<file path="src/rtl/logica_estado_vias_pkg.sv">
// ---------------------------------------------------------------------------
// logica_estado_vias_pkg
// Shared definitions for the cache way-state block:
//   - request operation encodings (READ / WRITE / FILL / INVAL)
//   - flush state-machine state type and state constants
//   - helper to recognise ordinary accesses (READ/WRITE)
// Imported by logica_estado_vias and lru_edad_set.
// ---------------------------------------------------------------------------
package logica_estado_vias_pkg;

  // Request operation codes carried on req_op
  localparam logic [1:0] OP_READ  = 2'b00;
  localparam logic [1:0] OP_WRITE = 2'b01;
  localparam logic [1:0] OP_FILL  = 2'b10;
  localparam logic [1:0] OP_INVAL = 2'b11;

  // Flush state machine encoding (kept as plain constants so older tools
  // that dislike enums in ports/arrays can still consume it)
  typedef logic [1:0] flush_state_t;
  localparam flush_state_t FS_IDLE    = 2'd0;
  localparam flush_state_t FS_SCAN    = 2'd1;
  localparam flush_state_t FS_WB_WAIT = 2'd2;
  localparam flush_state_t FS_DONE    = 2'd3;

  // READ and WRITE need a valid line; FILL and INVAL do not
  function automatic logic is_access(input logic [1:0] op);
    return (op == OP_READ) || (op == OP_WRITE);
  endfunction

endpackage

</file>
<file path="src/rtl/logica_estado_vias_lru_edad_set.sv">
// ---------------------------------------------------------------------------
// lru_edad_set
// State and replacement logic for one cache set: per-way invalid bit, dirty
// bit and age counter (age 0 = most recently used).
// Ports:
//   clk, rst          clock and synchronous active-high reset
//   req_en_i          an accepted request targets this set this cycle
//   req_op_i          operation code (see package)
//   req_way_i         target way of the request
//   clr_en_i          clear the dirty bit of clr_way_i (flush write-back)
//   clr_way_i         way whose dirty bit is cleared
//   inv_o / dirty_o   per-way invalid and dirty bits (registered)
//   victim_way_o      lowest invalid way, otherwise the oldest way
//   victim_dirty_o    dirty bit of the victim line
//   victim_invalid_o  invalid bit of the victim line
// ---------------------------------------------------------------------------
module lru_edad_set
  import logica_estado_vias_pkg::*;
#(
  parameter int NUM_WAYS = 2,
  localparam int WAY_W = $clog2(NUM_WAYS)
) (
  input  logic                clk,
  input  logic                rst,
  input  logic                req_en_i,
  input  logic [1:0]          req_op_i,
  input  logic [WAY_W-1:0]    req_way_i,
  input  logic                clr_en_i,
  input  logic [WAY_W-1:0]    clr_way_i,
  output logic [NUM_WAYS-1:0] inv_o,
  output logic [NUM_WAYS-1:0] dirty_o,
  output logic [WAY_W-1:0]    victim_way_o,
  output logic                victim_dirty_o,
  output logic                victim_invalid_o
);

  logic [NUM_WAYS-1:0] inv_q, inv_d;
  logic [NUM_WAYS-1:0] dirty_q, dirty_d;
  logic [WAY_W-1:0]    age_q     [NUM_WAYS];
  logic [WAY_W-1:0]    age_d     [NUM_WAYS];
  logic [WAY_W-1:0]    age_touch [NUM_WAYS];
  logic [WAY_W-1:0]    old_age;
  logic                touch;

  assign old_age = age_q[req_way_i];

  // Touch: the target becomes youngest; only ways younger than its old age
  // get one step older, so the ages stay a permutation of 0..NUM_WAYS-1.
  generate
    for (genvar gi = 0; gi < NUM_WAYS; gi++) begin : g_touch
      assign age_touch[gi] = (WAY_W'(gi) == req_way_i) ? '0 :
                             (age_q[gi] < old_age)     ? age_q[gi] + WAY_W'(1) :
                                                         age_q[gi];
    end
  endgenerate

  always_comb begin
    inv_d   = inv_q;
    dirty_d = dirty_q;
    age_d   = age_q;
    touch   = 1'b0;
    if (req_en_i) begin
      case (req_op_i)
        OP_READ: begin
          touch = ~inv_q[req_way_i];
        end
        OP_WRITE: begin
          // A write to an invalid line is an error and must leave no trace
          if (!inv_q[req_way_i]) begin
            touch              = 1'b1;
            dirty_d[req_way_i] = 1'b1;
          end
        end
        OP_FILL: begin
          inv_d[req_way_i]   = 1'b0;
          dirty_d[req_way_i] = 1'b0;
          touch              = 1'b1;
        end
        OP_INVAL: begin
          inv_d[req_way_i]   = 1'b1;
          dirty_d[req_way_i] = 1'b0;
        end
        default: ;
      endcase
    end
    if (clr_en_i) begin
      dirty_d[clr_way_i] = 1'b0;
    end
    if (touch) begin
      age_d = age_touch;
    end
  end

  always_ff @(posedge clk) begin
    if (rst) begin
      inv_q   <= '1;
      dirty_q <= '0;
      for (int w = 0; w < NUM_WAYS; w++) begin
        age_q[w] <= WAY_W'(w);
      end
    end else begin
      inv_q   <= inv_d;
      dirty_q <= dirty_d;
      age_q   <= age_d;
    end
  end

  // Victim selection works on registered state only, so a same-cycle
  // request never influences the answer.
  logic             found_inv;
  logic [WAY_W-1:0] inv_way;
  logic [WAY_W-1:0] old_way;
  logic [WAY_W-1:0] max_age;

  always_comb begin
    found_inv = 1'b0;
    inv_way   = '0;
    for (int w = 0; w < NUM_WAYS; w++) begin
      if (!found_inv && inv_q[w]) begin
        found_inv = 1'b1;
        inv_way   = WAY_W'(w);
      end
    end
    old_way = '0;
    max_age = age_q[0];
    for (int w = 1; w < NUM_WAYS; w++) begin
      if (age_q[w] > max_age) begin
        old_way = WAY_W'(w);
        max_age = age_q[w];
      end
    end
  end

  assign victim_way_o     = found_inv ? inv_way : old_way;
  assign victim_dirty_o   = dirty_q[victim_way_o];
  assign victim_invalid_o = inv_q[victim_way_o];
  assign inv_o            = inv_q;
  assign dirty_o          = dirty_q;

endmodule

</file>
<file path="src/rtl/logica_estado_vias.sv">
// ---------------------------------------------------------------------------
// logica_estado_vias
// Way-state tracker for a set-associative cache: invalid/dirty bits and
// age-based LRU per line, victim query, and an optional flush engine that
// writes back every valid dirty line.
// Optional feature macro: LOGICA_ESTADO_VIAS_FLUSH_EN builds the flush FSM;
// without it flush_start is ignored and flush_busy/flush_done/wb_valid are 0.
// Ports:
//   clk, rst                     clock, synchronous active-high reset
//   req_valid/req_ready          request handshake (ready while not flushing)
//   req_op, req_set, req_way     operation and target line
//   req_err                      pulse after an access to an invalid line
//   query_set                    set whose victim is reported
//   victim_way/dirty/invalid     combinational victim of query_set
//   flush_start/busy/done        flush control and status
//   wb_valid/wb_ready            write-back handshake during flush
//   wb_set, wb_way               line being written back
// ---------------------------------------------------------------------------
module logica_estado_vias
  import logica_estado_vias_pkg::*;
#(
  parameter int NUM_SETS = 16,
  parameter int NUM_WAYS = 2,
  localparam int SET_W = $clog2(NUM_SETS),
  localparam int WAY_W = $clog2(NUM_WAYS)
) (
  input  logic             clk,
  input  logic             rst,
  input  logic             req_valid,
  output logic             req_ready,
  input  logic [1:0]       req_op,
  input  logic [SET_W-1:0] req_set,
  input  logic [WAY_W-1:0] req_way,
  output logic             req_err,
  input  logic [SET_W-1:0] query_set,
  output logic [WAY_W-1:0] victim_way,
  output logic             victim_dirty,
  output logic             victim_invalid,
  input  logic             flush_start,
  output logic             flush_busy,
  output logic             flush_done,
  output logic             wb_valid,
  input  logic             wb_ready,
  output logic [SET_W-1:0] wb_set,
  output logic [WAY_W-1:0] wb_way
);

  logic                req_accept;
  logic                wb_clr_en;
  logic                err_q, err_d;
  logic [NUM_WAYS-1:0] inv_vec   [NUM_SETS];
  logic [NUM_WAYS-1:0] dirty_vec [NUM_SETS];
  logic [WAY_W-1:0]    vic_way   [NUM_SETS];
  logic [NUM_SETS-1:0] vic_dirty;
  logic [NUM_SETS-1:0] vic_inv;

  assign req_ready  = ~flush_busy;
  assign req_accept = req_valid & req_ready;

  generate
    for (genvar gi = 0; gi < NUM_SETS; gi++) begin : g_set
      lru_edad_set #(
        .NUM_WAYS (NUM_WAYS)
      ) u_set (
        .clk              (clk),
        .rst              (rst),
        .req_en_i         (req_accept && (req_set == SET_W'(gi))),
        .req_op_i         (req_op),
        .req_way_i        (req_way),
        .clr_en_i         (wb_clr_en && (wb_set == SET_W'(gi))),
        .clr_way_i        (wb_way),
        .inv_o            (inv_vec[gi]),
        .dirty_o          (dirty_vec[gi]),
        .victim_way_o     (vic_way[gi]),
        .victim_dirty_o   (vic_dirty[gi]),
        .victim_invalid_o (vic_inv[gi])
      );
    end
  endgenerate

  assign victim_way     = vic_way[query_set];
  assign victim_dirty   = vic_dirty[query_set];
  assign victim_invalid = vic_inv[query_set];

  // Error is judged against the pre-update line state
  assign err_d = req_accept && is_access(req_op) && inv_vec[req_set][req_way];

  always_ff @(posedge clk) begin
    if (rst) begin
      err_q <= 1'b0;
    end else begin
      err_q <= err_d;
    end
  end

  assign req_err = err_q;

`ifdef LOGICA_ESTADO_VIAS_FLUSH_EN
  localparam int LINE_W = SET_W + WAY_W;

  flush_state_t      state_q, state_d;
  logic [LINE_W-1:0] idx_q, idx_d;
  logic [SET_W-1:0]  scan_set;
  logic [WAY_W-1:0]  scan_way;
  logic              scan_hit;
  logic              last_line;

  // Line index is set-major, way-minor: upper bits set, lower bits way
  assign scan_set  = idx_q[LINE_W-1:WAY_W];
  assign scan_way  = idx_q[WAY_W-1:0];
  assign scan_hit  = dirty_vec[scan_set][scan_way] & ~inv_vec[scan_set][scan_way];
  assign last_line = &idx_q;

  always_comb begin
    state_d   = state_q;
    idx_d     = idx_q;
    wb_clr_en = 1'b0;
    case (state_q)
      FS_IDLE: begin
        if (flush_start) begin
          state_d = FS_SCAN;
          idx_d   = '0;
        end
      end
      FS_SCAN: begin
        if (scan_hit) begin
          state_d = FS_WB_WAIT;
        end else if (last_line) begin
          state_d = FS_DONE;
        end else begin
          idx_d = idx_q + LINE_W'(1);
        end
      end
      FS_WB_WAIT: begin
        // idx_q is frozen here, which keeps wb_set/wb_way stable
        if (wb_ready) begin
          wb_clr_en = 1'b1;
          if (last_line) begin
            state_d = FS_DONE;
          end else begin
            state_d = FS_SCAN;
            idx_d   = idx_q + LINE_W'(1);
          end
        end
      end
      FS_DONE: begin
        state_d = FS_IDLE;
      end
      default: begin
        state_d = FS_IDLE;
      end
    endcase
  end

  always_ff @(posedge clk) begin
    if (rst) begin
      state_q <= FS_IDLE;
      idx_q   <= '0;
    end else begin
      state_q <= state_d;
      idx_q   <= idx_d;
    end
  end

  assign flush_busy = (state_q != FS_IDLE);
  assign flush_done = (state_q == FS_DONE);
  assign wb_valid   = (state_q == FS_WB_WAIT);
  assign wb_set     = scan_set;
  assign wb_way     = scan_way;
`else
  // Flush engine absent: inputs are sunk, outputs held inactive
  logic                unused_flush_in;
  logic [NUM_SETS-1:0] unused_dirty;

  assign unused_flush_in = &{1'b0, flush_start, wb_ready};
  generate
    for (genvar gi = 0; gi < NUM_SETS; gi++) begin : g_unused
      assign unused_dirty[gi] = |dirty_vec[gi];
    end
  endgenerate

  assign wb_clr_en  = 1'b0;
  assign flush_busy = 1'b0;
  assign flush_done = 1'b0;
  assign wb_valid   = 1'b0;
  assign wb_set     = '0;
  assign wb_way     = '0;
`endif

endmodule
</file>
<file path="config.mk">
export PLATFORM = asap7
export DESIGN_NAME = logica_estado_vias
export DESIGN_NICKNAME = d
export VERILOG_FILES = /design/src/rtl/logica_estado_vias_pkg.sv /design/src/rtl/logica_estado_vias_lru_edad_set.sv /design/src/rtl/logica_estado_vias.sv
export SDC_FILE = /design/constraint.sdc
export NUM_CORES = 1
export LEC_CHECK = 0
export BUFFER_PORTS_ARGS = -buffer_cell BUFx2_ASAP7_75t_R
export CORE_MARGIN = 0.5
export CORE_UTILIZATION = 50
export CORNER = TC
export DETAILED_ROUTE_END_ITERATION = 8
export PLACE_DENSITY = 0.78
export SLEW_MARGIN = 20
export SYNTH_ARGS = -nofsm -noshare
export SYNTH_HDL_FRONTEND = slang
export SYNTH_SLANG_ARGS = --single-unit
</file>
<file path="constraint.sdc">
# times in ps, capacitances in fF
create_clock -name clk -period 360 [get_ports clk]
set_clock_uncertainty 15 [all_clocks]
set_input_delay 72 -clock clk [delete_from_list [all_inputs] [get_ports clk]]
set_output_delay 72 -clock clk [all_outputs]
set_load 1 [all_outputs]
</file>
==> results.md, run 1 <==
* CTS Hold Bufs at 0
* Leakage Power at 98.3 nW
* Max_cap viols at 0
* Grt ovf at 0
* F_max at 2490 MHz
* Min Tclk post-route at 402 ps
* Vias per std cell at 7.98
* TritonCTS clock tree: built
* Skew-Pair Late Insertion Delay at 67 ps
* Core footprint at 178 sq um
* Routed Wire Length at 2060 um
* DRC Markers at 0
* Failing checks: negative setup slack
* Clk slew on worst S/H paths at 29 ps
* Cell area after layout at 99.7 sq um
* Synth-to-Final Area Change at 9.46%
* WP data arrival at 315 ps
* Via Count at 7,260
* Startpoint Class: flop
* Final setup TNS at -101 ps
* H-tree levels at 3
* Post-synthesis cell count at 765
* Area after DPL at 94.6 sq um
* DRT iter0 DRCs at 178
* Vias in the first global route at 6,543
* Ports at 29
* Final setup margin at -41.5 ps
* Worst Hold Class: primary input to flop
* Clock Path Buffers at 2
* Diodes inserted at 0
* CTS sink count at 97
* Routability cong. at 0.611
* Slew headroom at 59.9%
* Average cell area after synthesis at 0.119 sq um
* All-Layer GR Usage at 12.0%
* Post-DR wirelength/cell at 2.27 um
* Critical path class: flop to output pin
* CTS Buf Count at 9
* Worst Max-Slew Pin Slew at 128 ps
* RSZ-0062 raised after global routing: yes
* Die width at 14.5 um
* Die H at 14.5 um
* Root Driver: BUFx4
* Port bufs at 17
* Antenna Nets Post-Route at 0
* Largest net degree at the start of global routing at 75
* Layout Utilization at 56.0%
* P per Cell Area at 6510 mW/mm^2
* DR pass1 iterations at 4
* Share of cells above drive strength 1 at 32.1%
* First-pass GRT wire length at 3230 um
* Maximum vdd ir drop at 2.69 mV
* Pwr Total at 0.649 mW
* Finish-stage setup viols at 3
* Post-DP HPWL at 1430 um
* Req. time, crit path at 273 ps
* Fin. max-slew vios at 0
* Post-layout nets at 823
* Ys flop type: DFFHQNx1
* Distinct cells, synth at 35
* Outcome: finished, violations left
* Row count at 49
* Seq/Total Area, Yosys at 31.1%
* Period utilisation layout at 112%
* Final hold vios at 0
* Crit Path Max Fanout at 3
* Synthesis Warnings at 1
* Flop2flop setup slack at 64 ps
* Async S/R FF share, synth at 0%
* Post-synthesis instance area at 91.1 sq um
* Starting density of the core at 51.2%
* Fill cells at 927
* Yosys reg bits at 97
* Critical Path Sink Type: output pin
* Die area at 210 sq um
state kept, by name, summed over array words and instances, names as in the netlist:
name and cells:
g_set.u_set.dirty_o 32, req_err 1, g_set.u_set.age_q 32, g_set.u_set.inv_o 32
per-layer routing:
layer	vias up	GRT usage, %	routed length, um
M3	556	24.6	1040
M2	3939	28.2	726
M5	0	3.00	42
M7	-	0	0
M1	2720	-	-
M6	0	0	0
M4	45	2.36	252
critical path: stages (launching register included):
cell	delay [ps]
DFFHQNx1	59
INVx1	14
AO21x1	30
AND3x1	22
OA21x2	24
OR4x1	38
OA211x2	39
BUFx3	20
synth_stat cells (all sizes together) (2+ instances only):
cell,instances,area [sq um]
DFFHQN,97,28.3
NAND2,79,6.97
AND3,70,6.12
AO21,68,5.95
BUF,67,5.67
INV,60,2.67
AND2,54,4.78
OA211,51,5.95
OAI21,44,5.13
OR3,41,3.59
NOR2,27,2.36
OR2,25,2.19
AOI211,23,4.02
AND4,12,1.22
OA21,10,1.02
AOI21,9,1.05
AO221,7,1.02
NAND3,4,0.642
OR4,4,0.408
AO32,3,0.350
AO211,2,0.467
AO31,2,0.467
what timing repair did:
item	4_1_cts	5_1_grt
gates cloned	0	0
endpoints found under the setup margin	3	3
pin swaps	4	3
gates resized for setup	8	2
setup buffers	21	9
layout by cell type, fill, tap and decap left out, drive strengths merged:
master,Yosys,layout
NOR2,27,27
NAND2,79,79
OR3,41,41
NAND3,4,4
OR4,4,4
AO32,3,3
AOI21,9,9
OAI21,44,44
AOI221,1,1
BUF,67,106
AOI211,23,23
AND3,70,70
TIELO,1,8
OR2,25,25
AO222,1,1
AND4,12,12
AND5,1,1
AND2,54,54
OA21,10,10
INV,60,61
AO211,2,2
AO31,2,2
AO21,68,68
OAI22,1,1
AO221,7,7
OA211,51,51
DFFHQN,97,97
TIEHI,1,1
logic make-up after synthesis:
group / count (synthesis) / share of synthesized area [%]
and+or+nand+nor: 317 / 31.2
DFF: 97 / 31.1
AOI/OAI and AO/OA: 222 / 28.5
buffers and inverters: 127 / 9.16
other: 2 / 0.0961
path summary, 6_finish.rpt:
kind,to,cells past startpoint,startpoint
hold / removal,req_err,2,req_valid
setup / recovery,victim_way,7,g_set[12].u_set.inv_o[1]
setup reg to reg,g_set[11].u_set.age_q[0],8,g_set[11].u_set.inv_o[1]
hold reg to reg,g_set[11].u_set.dirty_o[1],1,g_set[11].u_set.dirty_o[1]
stage by stage:
step	cells	setup slack, ps	hold WS [ps]
floorplan	772	26.6	40.4
global placement	866	-18.6	41.9
detailed placement	866	-19.7	42.6
CTS	902	-39.5	21.6
global route	910	-50.2	20.1
finish	910	-41.5	22.9
final cells by class:
class	count	area (sq um)	area share, %
Clock inverter	1	0.0729	0.0731
Sequential cell	97	28.3	28.4
Inverter	60	2.68	2.69
Clock buffer	15	2.39	2.40
Timing Repair Buffer	91	8.57	8.60
Tap cell	98	2.86	2.87
Tie cell	9	0.394	0.395
Multi-Input combinational cell	539	54.4	54.6
report_power, final:
| group | switching, mW | internal, mW |
|---|---|---|
| Combinational | 0.0516 | 0.0326 |
| Clock | 0.111 | 0.132 |
| Sequential | 0.00207 | 0.319 |
| Total | 0.165 | 0.484 |
Power figures use the tool's default switching activity.
==> inputs of run 2 (changes only) <==
--- a/config.mk
+++ b/config.mk
@@ -6,7 +6,6 @@
 export NUM_CORES = 1
 export LEC_CHECK = 0
 export BUFFER_PORTS_ARGS = -buffer_cell BUFx2_ASAP7_75t_R
-export CORE_MARGIN = 0.5
 export CORE_UTILIZATION = 50
 export CORNER = TC
 export DETAILED_ROUTE_END_ITERATION = 8
==> results.md, run 2 (synthesized netlist as in run 1, its figures left out) <==
* DR pass1 iterations at 4 (unchanged)
* Worst Max-Slew Pin Slew at 144 ps (+15.8 ps)
* Post-layout nets at 823 (unchanged)
* Leading cell type in the layout, fill and taps excluded: DFFHQNx1
* Finish-stage setup viols at 3 (unchanged)
* Routed Wire Length at 2060 um (about the same)
* Final hold vios at 0 (unchanged)
* Failing checks: negative setup slack
* Placed Cells at 863 (-0.35%)
* First-pass GRT wire length at 3210 um (-0.37%)
* Grt ovf at 0 (unchanged)
* Critical path class: flop to output pin
* Clk slew on worst S/H paths at 28 ps (about the same)
* CTS sink count at 97 (unchanged)
* Ports at 29 (unchanged)
* Clock Path Buffers at 2 (unchanged)
* Synth-to-Final Area Change at 8.63%
* Skew-Pair Late Insertion Delay at 68 ps (about the same)
* Min Tclk post-route at 401 ps (-0.990 ps)
* Crit Path Max Fanout at 2 (-1)
* Antenna Nets Post-Route at 0 (unchanged)
* Die H at 15.5 um (+6.9%)
* Die width at 15.5 um (+6.9%)
* Row count at 49 (unchanged)
* All-Layer GR Usage at 10.4% (-1.6 points)
* Layout Utilization at 55.6% (-0.43 points)
* DRC Markers at 0 (unchanged)
* Maximum vdd ir drop at 3.07 mV (+14%)
* Worst Hold Class: primary input to flop
* CTS Buf Count at 9 (unchanged)
* Port bufs at 17 (unchanged)
* Diodes inserted at 0 (unchanged)
* H-tree levels at 3 (unchanged)
* Core footprint at 178 sq um (unchanged)
* Startpoint Class: flop
* DRT iter0 DRCs at 184 (+3.4%)
* Final setup margin at -40.6 ps (+0.989 ps)
* Max_cap viols at 0 (unchanged)
* P per Cell Area at 6160 mW/mm^2 (-5.4%)
* Post-DP HPWL at 1400 um (-1.6%)
* Fill cells at 901 (-2.8%)
* Routability cong. at 0.606 (-0.85%)
* Fin. max-slew vios at 0 (unchanged)
* Leakage Power at 97.1 nW (-1.2%)
* Via Count at 7,194 (-0.91%)
* Share of cells above drive strength 1 at 31.9% (-0.25 points)
* Outcome: finished, violations left
* Critical Path Sink Type: output pin
* Root Driver: BUFx4
* Final setup TNS at -100 ps (+0.918 ps)
* RSZ-0062 raised after global routing: yes
* Starting density of the core at 51.2% (unchanged)
* Period utilisation layout at 111% (-0.27 points)
* WP data arrival at 314 ps (about the same)
* F_max at 2500 MHz (+0.25%)
* Slew headroom at 54.9% (-4.9 points)
* Largest net degree at the start of global routing at 75 (unchanged)
* TritonCTS clock tree: built
* Die area at 240 sq um (+14%)
* Vias per std cell at 7.91 (-0.91%)
* Vias in the first global route at 6,561 (+0.28%)
* Non-Filler Instances at 910 (unchanged)
* Post-DR wirelength/cell at 2.27 um (about the same)
* Req. time, crit path at 273 ps (about the same)
* Commonest non-fill, non-tap cells in the layout: 96 x DFFHQNx1, 78 x NAND2x1, 70 x AND3x1, 67 x BUFx3, 66 x AO21x1
## run 2: cell types whose count changed in the layout (fill, tap and decap cells not counted), sizes merged
| cell | previous run | this run |
|---|---|---|
| INV | 61 | 63 |
| BUF | 106 | 104 |
## run 2: repair_timing
| item | CTS | global route |
|---|---|---|
| hold buffers | 0 | 0 |
| setup endpoints to repair | 3 | 3 |
| endpoints found under the hold margin | 0 | 0 |
| gates resized for setup | 7 | 0 |
| pin swaps | 6 | 7 |
| setup buffers | 28 | 5 |
## run 2: through the flow
step / power (mW) / instance area [sq um] / setup slack, ps / hold slack, ps
2_1_floorplan: 0.402 / 91.4 / 26.6 / 40.4
3_3_place_gp: 0.414 / 94.1 / -17.4 / 42.7
3_5_place_dp: 0.415 / 94.1 / -20.9 / 42.9
4_1_cts: 0.608 / 98.7 / -38.3 / 19.0
5_1_grt: 0.621 / 98.9 / -50.3 / 18.1
6_report: 0.609 / 98.9 / -40.6 / 23.3
## run 2: power by group
| group | switching, mW | leakage, nW | internal [mW] |
|---|---|---|---|
| registers | 0.00199 | 20.9 | 0.319 |
| logic | 0.0512 | 73.6 | 0.0314 |
| clock network | 0.110 | 2.53 | 0.0955 |
| total | 0.163 | 97.1 | 0.446 |
## run 2: cell type report
class / count / area, sq um / area share [%]
multi-input combinational: 539 / 54.4 / 55.0
sequential: 97 / 28.3 / 28.6
timing repair buffer: 91 / 8.34 / 8.43
tap: 98 / 2.86 / 2.89
inverter: 60 / 2.68 / 2.71
clock buffer: 13 / 1.75 / 1.77
tie: 9 / 0.394 / 0.398
clock inverter: 3 / 0.219 / 0.221
## run 2: metal layers
layer  track usage [%]  vias up  routed length [um]
M2                23.7     3897                 738
M1                   -     2720                   -
M3                21.8      532                1050
M4                1.72       45                 224
M7                   0        -                   0
M6                   0        0                   0
M5                2.82        0                  50
## run 2: critical path, cell delays in order (launching register included)
cell      delay (ps)
DFFHQNx1          59
INVx1             14
AO21x1            29
AND3x1            22
AO21x1            25
OR4x1             39
OA211x2           38
BUFx3             20
## run 2: path summary, 6_finish.rpt
check / cells after the start / start / endpoint / slack [ps]
worst max-delay path: 7 / g_set[13].u_set.inv_o[1] / victim_way / -41
worst min-delay path: 2 / req_valid / req_err / 23
worst max register to register: 9 / g_set[11].u_set.inv_o[1] / g_set[11].u_set.age_q[0] / 37
worst min register to register: 1 / g_set[0].u_set.dirty_o[1] / g_set[0].u_set.dirty_o[1] / 43
==> inputs of run 3 (changes only) <==
--- a/config.mk
+++ b/config.mk
@@ -9,7 +9,10 @@
 export CORE_UTILIZATION = 50
 export CORNER = TC
 export DETAILED_ROUTE_END_ITERATION = 8
+export HOLD_SLACK_MARGIN = 6.0
 export PLACE_DENSITY = 0.78
+export SETUP_SLACK_MARGIN = 30.0
+export SKIP_CTS_REPAIR_TIMING = 1
 export SLEW_MARGIN = 20
 export SYNTH_ARGS = -nofsm -noshare
 export SYNTH_HDL_FRONTEND = slang
==> results.md, run 3 (synthesized netlist as in run 1, its figures left out) <==
* Flop2flop setup slack at 67 ps (+30 ps)
* Maximum vdd ir drop at 2.15 mV (-30%)
* Post-layout nets at 817 (-0.73%)
* Finish-stage setup viols at 3 (unchanged)
* Vias per std cell at 7.85 (-0.74%)
* Port bufs at 17 (unchanged)
* All-Layer GR Usage at 10.4% (-0.030 points)
* Leading cell type in the layout, fill and taps excluded: DFFHQNx1
* Post-placement worst setup slack at -15.7 ps (+5.16 ps)
* Grt ovf at 0 (unchanged)
* Via Count at 7,094 (-1.4%)
* Worst Max-Slew Pin Slew at 192 ps (+47.9 ps)
* Worst Hold Class: primary input to flop
* Post-DR wirelength/cell at 2.30 um (+1.3%)
* Antenna Nets Post-Route at 0 (unchanged)
* Diodes inserted at 0 (unchanged)
* Final setup margin at -44.6 ps (-4.04 ps)
* Routed Wire Length at 2080 um (+0.63%)
* Commonest non-fill, non-tap cells in the layout: 94 x DFFHQNx1, 78 x NAND2x1, 70 x AND3x1, 66 x AO21x1, 59 x BUFx3
* CTS Buf Count at 9 (unchanged)
* Leakage Power at 96.2 nW (-0.95%)
* Share of cells above drive strength 1 at 31.6% (-0.26 points)
* DRC Markers at 0 (unchanged)
* Layout Utilization at 55.6% (-0.057 points)
* Routability cong. at 0.581 (-4.1%)
* Root Driver: BUFx4
* WP data arrival at 318 ps (+4 ps)
* Synth-to-Final Area Change at 8.52%
* Die width at 15.5 um (unchanged)
* Post-DP HPWL at 1430 um (+2.2%)
* Min Tclk post-route at 405 ps (+4.04 ps)
* Starting density of the core at 51.2% (unchanged)
* Crit Path Max Fanout at 3 (+1)
* Critical path class: flop to output pin
* DRT iter0 DRCs at 181 (-1.6%)
* Clk slew on worst S/H paths at 30 ps (about the same)
* Max_cap viols at 0 (unchanged)
* Ports at 29 (unchanged)
* Slew headroom at 40.0% (-15 points)
* F_max at 2470 MHz (-1.0%)
* TritonCTS clock tree: built
* Row count at 49 (unchanged)
* Failing checks: negative setup slack
* CTS sink count at 97 (unchanged)
* Outcome: finished, violations left
* Largest net degree at the start of global routing at 75 (unchanged)
* Hold WS at 23.8 ps (+0.500 ps)
* Startpoint Class: flop
* Placed Cells at 868 (+0.58%)
* Non-Filler Instances at 904 (-0.66%)
* DR pass1 iterations at 4 (unchanged)
* Critical Path Sink Type: output pin
* First-pass GRT wire length at 3220 um (+0.12%)
* RSZ-0062 raised after global routing: yes
* Area after DPL at 94.6 sq um (+0.46%)
* Req. time, crit path at 273 ps (about the same)
* H-tree levels at 3 (unchanged)
* Fin. max-slew vios at 0 (unchanged)
* Die area at 240 sq um (unchanged)
* Clock Path Buffers at 2 (unchanged)
* Period utilisation layout at 112% (+1.1 points)
* Vias in the first global route at 6,306 (-3.9%)
* Final hold vios at 0 (unchanged)
* Skew-Pair Late Insertion Delay at 70 ps (+2 ps)
* Cell area after layout at 98.8 sq um (-0.10%)
* Core footprint at 178 sq um (unchanged)
* Die H at 15.5 um (unchanged)
* P per Cell Area at 6460 mW/mm^2 (+4.9%)
[run 3: cell types whose count changed in the layout (fill, tap and decap cells not counted), sizes merged]
cell	change
INV	+1
BUF	-7
[run 3: power by group]
group	switching [mW]	internal [mW]	total, mW
clock	0.117	0.117	0.234
combinational	0.0512	0.0321	0.0833
sequential	0.00231	0.319	0.321
total	0.170	0.468	0.639
[run 3: per-stage QoR]
| step | power (mW) | TNS (ps) |
|---|---|---|
| 4_1_cts | 0.635 | -131 |
| 3_5_place_dp | 0.417 | -30.0 |
| 2_1_floorplan | 0.402 | 0 |
| 6_report | 0.639 | -108 |
| 3_3_place_gp | 0.416 | -29.8 |
| 5_1_grt | 0.650 | -135 |
[run 3: worst paths after layout]
| check | endpoint | depth (start not counted) | startpoint |
|---|---|---|---|
| setup / recovery | victim_dirty | 7 | g_set[13].u_set.age_q[0] |
| hold / removal | req_err | 2 | req_valid |
| setup reg to reg | g_set[1].u_set.age_q[0] | 9 | g_set[1].u_set.inv_o[1] |
| hold reg to reg | g_set[11].u_set.dirty_o[1] | 1 | g_set[11].u_set.dirty_o[1] |
[run 3: layout make-up]
class	instances	area, sq um
Clock buffer	12	2.00
Clock inverter	4	0.321
Fill cell	864	79.1
Inverter	60	2.68
Multi-Input combinational cell	539	54.4
Sequential cell	97	28.3
Tap cell	98	2.86
Tie cell	9	0.394
Timing Repair Buffer	85	7.86
[run 3: per-layer routing]
layer / wire (um) / vias to the layer above / GRT usage (%)
M3: 1080 / 504 / 22.0
M4: 219 / 35 / 1.82
M1: - / 2708 / -
M5: 43 / 0 / 2.67
M6: 0 / 0 / 0
M7: 0 / - / 0
M2: 736 / 3847 / 23.5
[run 3: worst max-delay path: stages (launching register included)]
cell	delay [ps]
DFFHQNx1	63
INVx1	14
AO21x1	25
AND3x1	31
AO221x1	32
OAI22x1	15
AO222x2	47
BUFx2	22
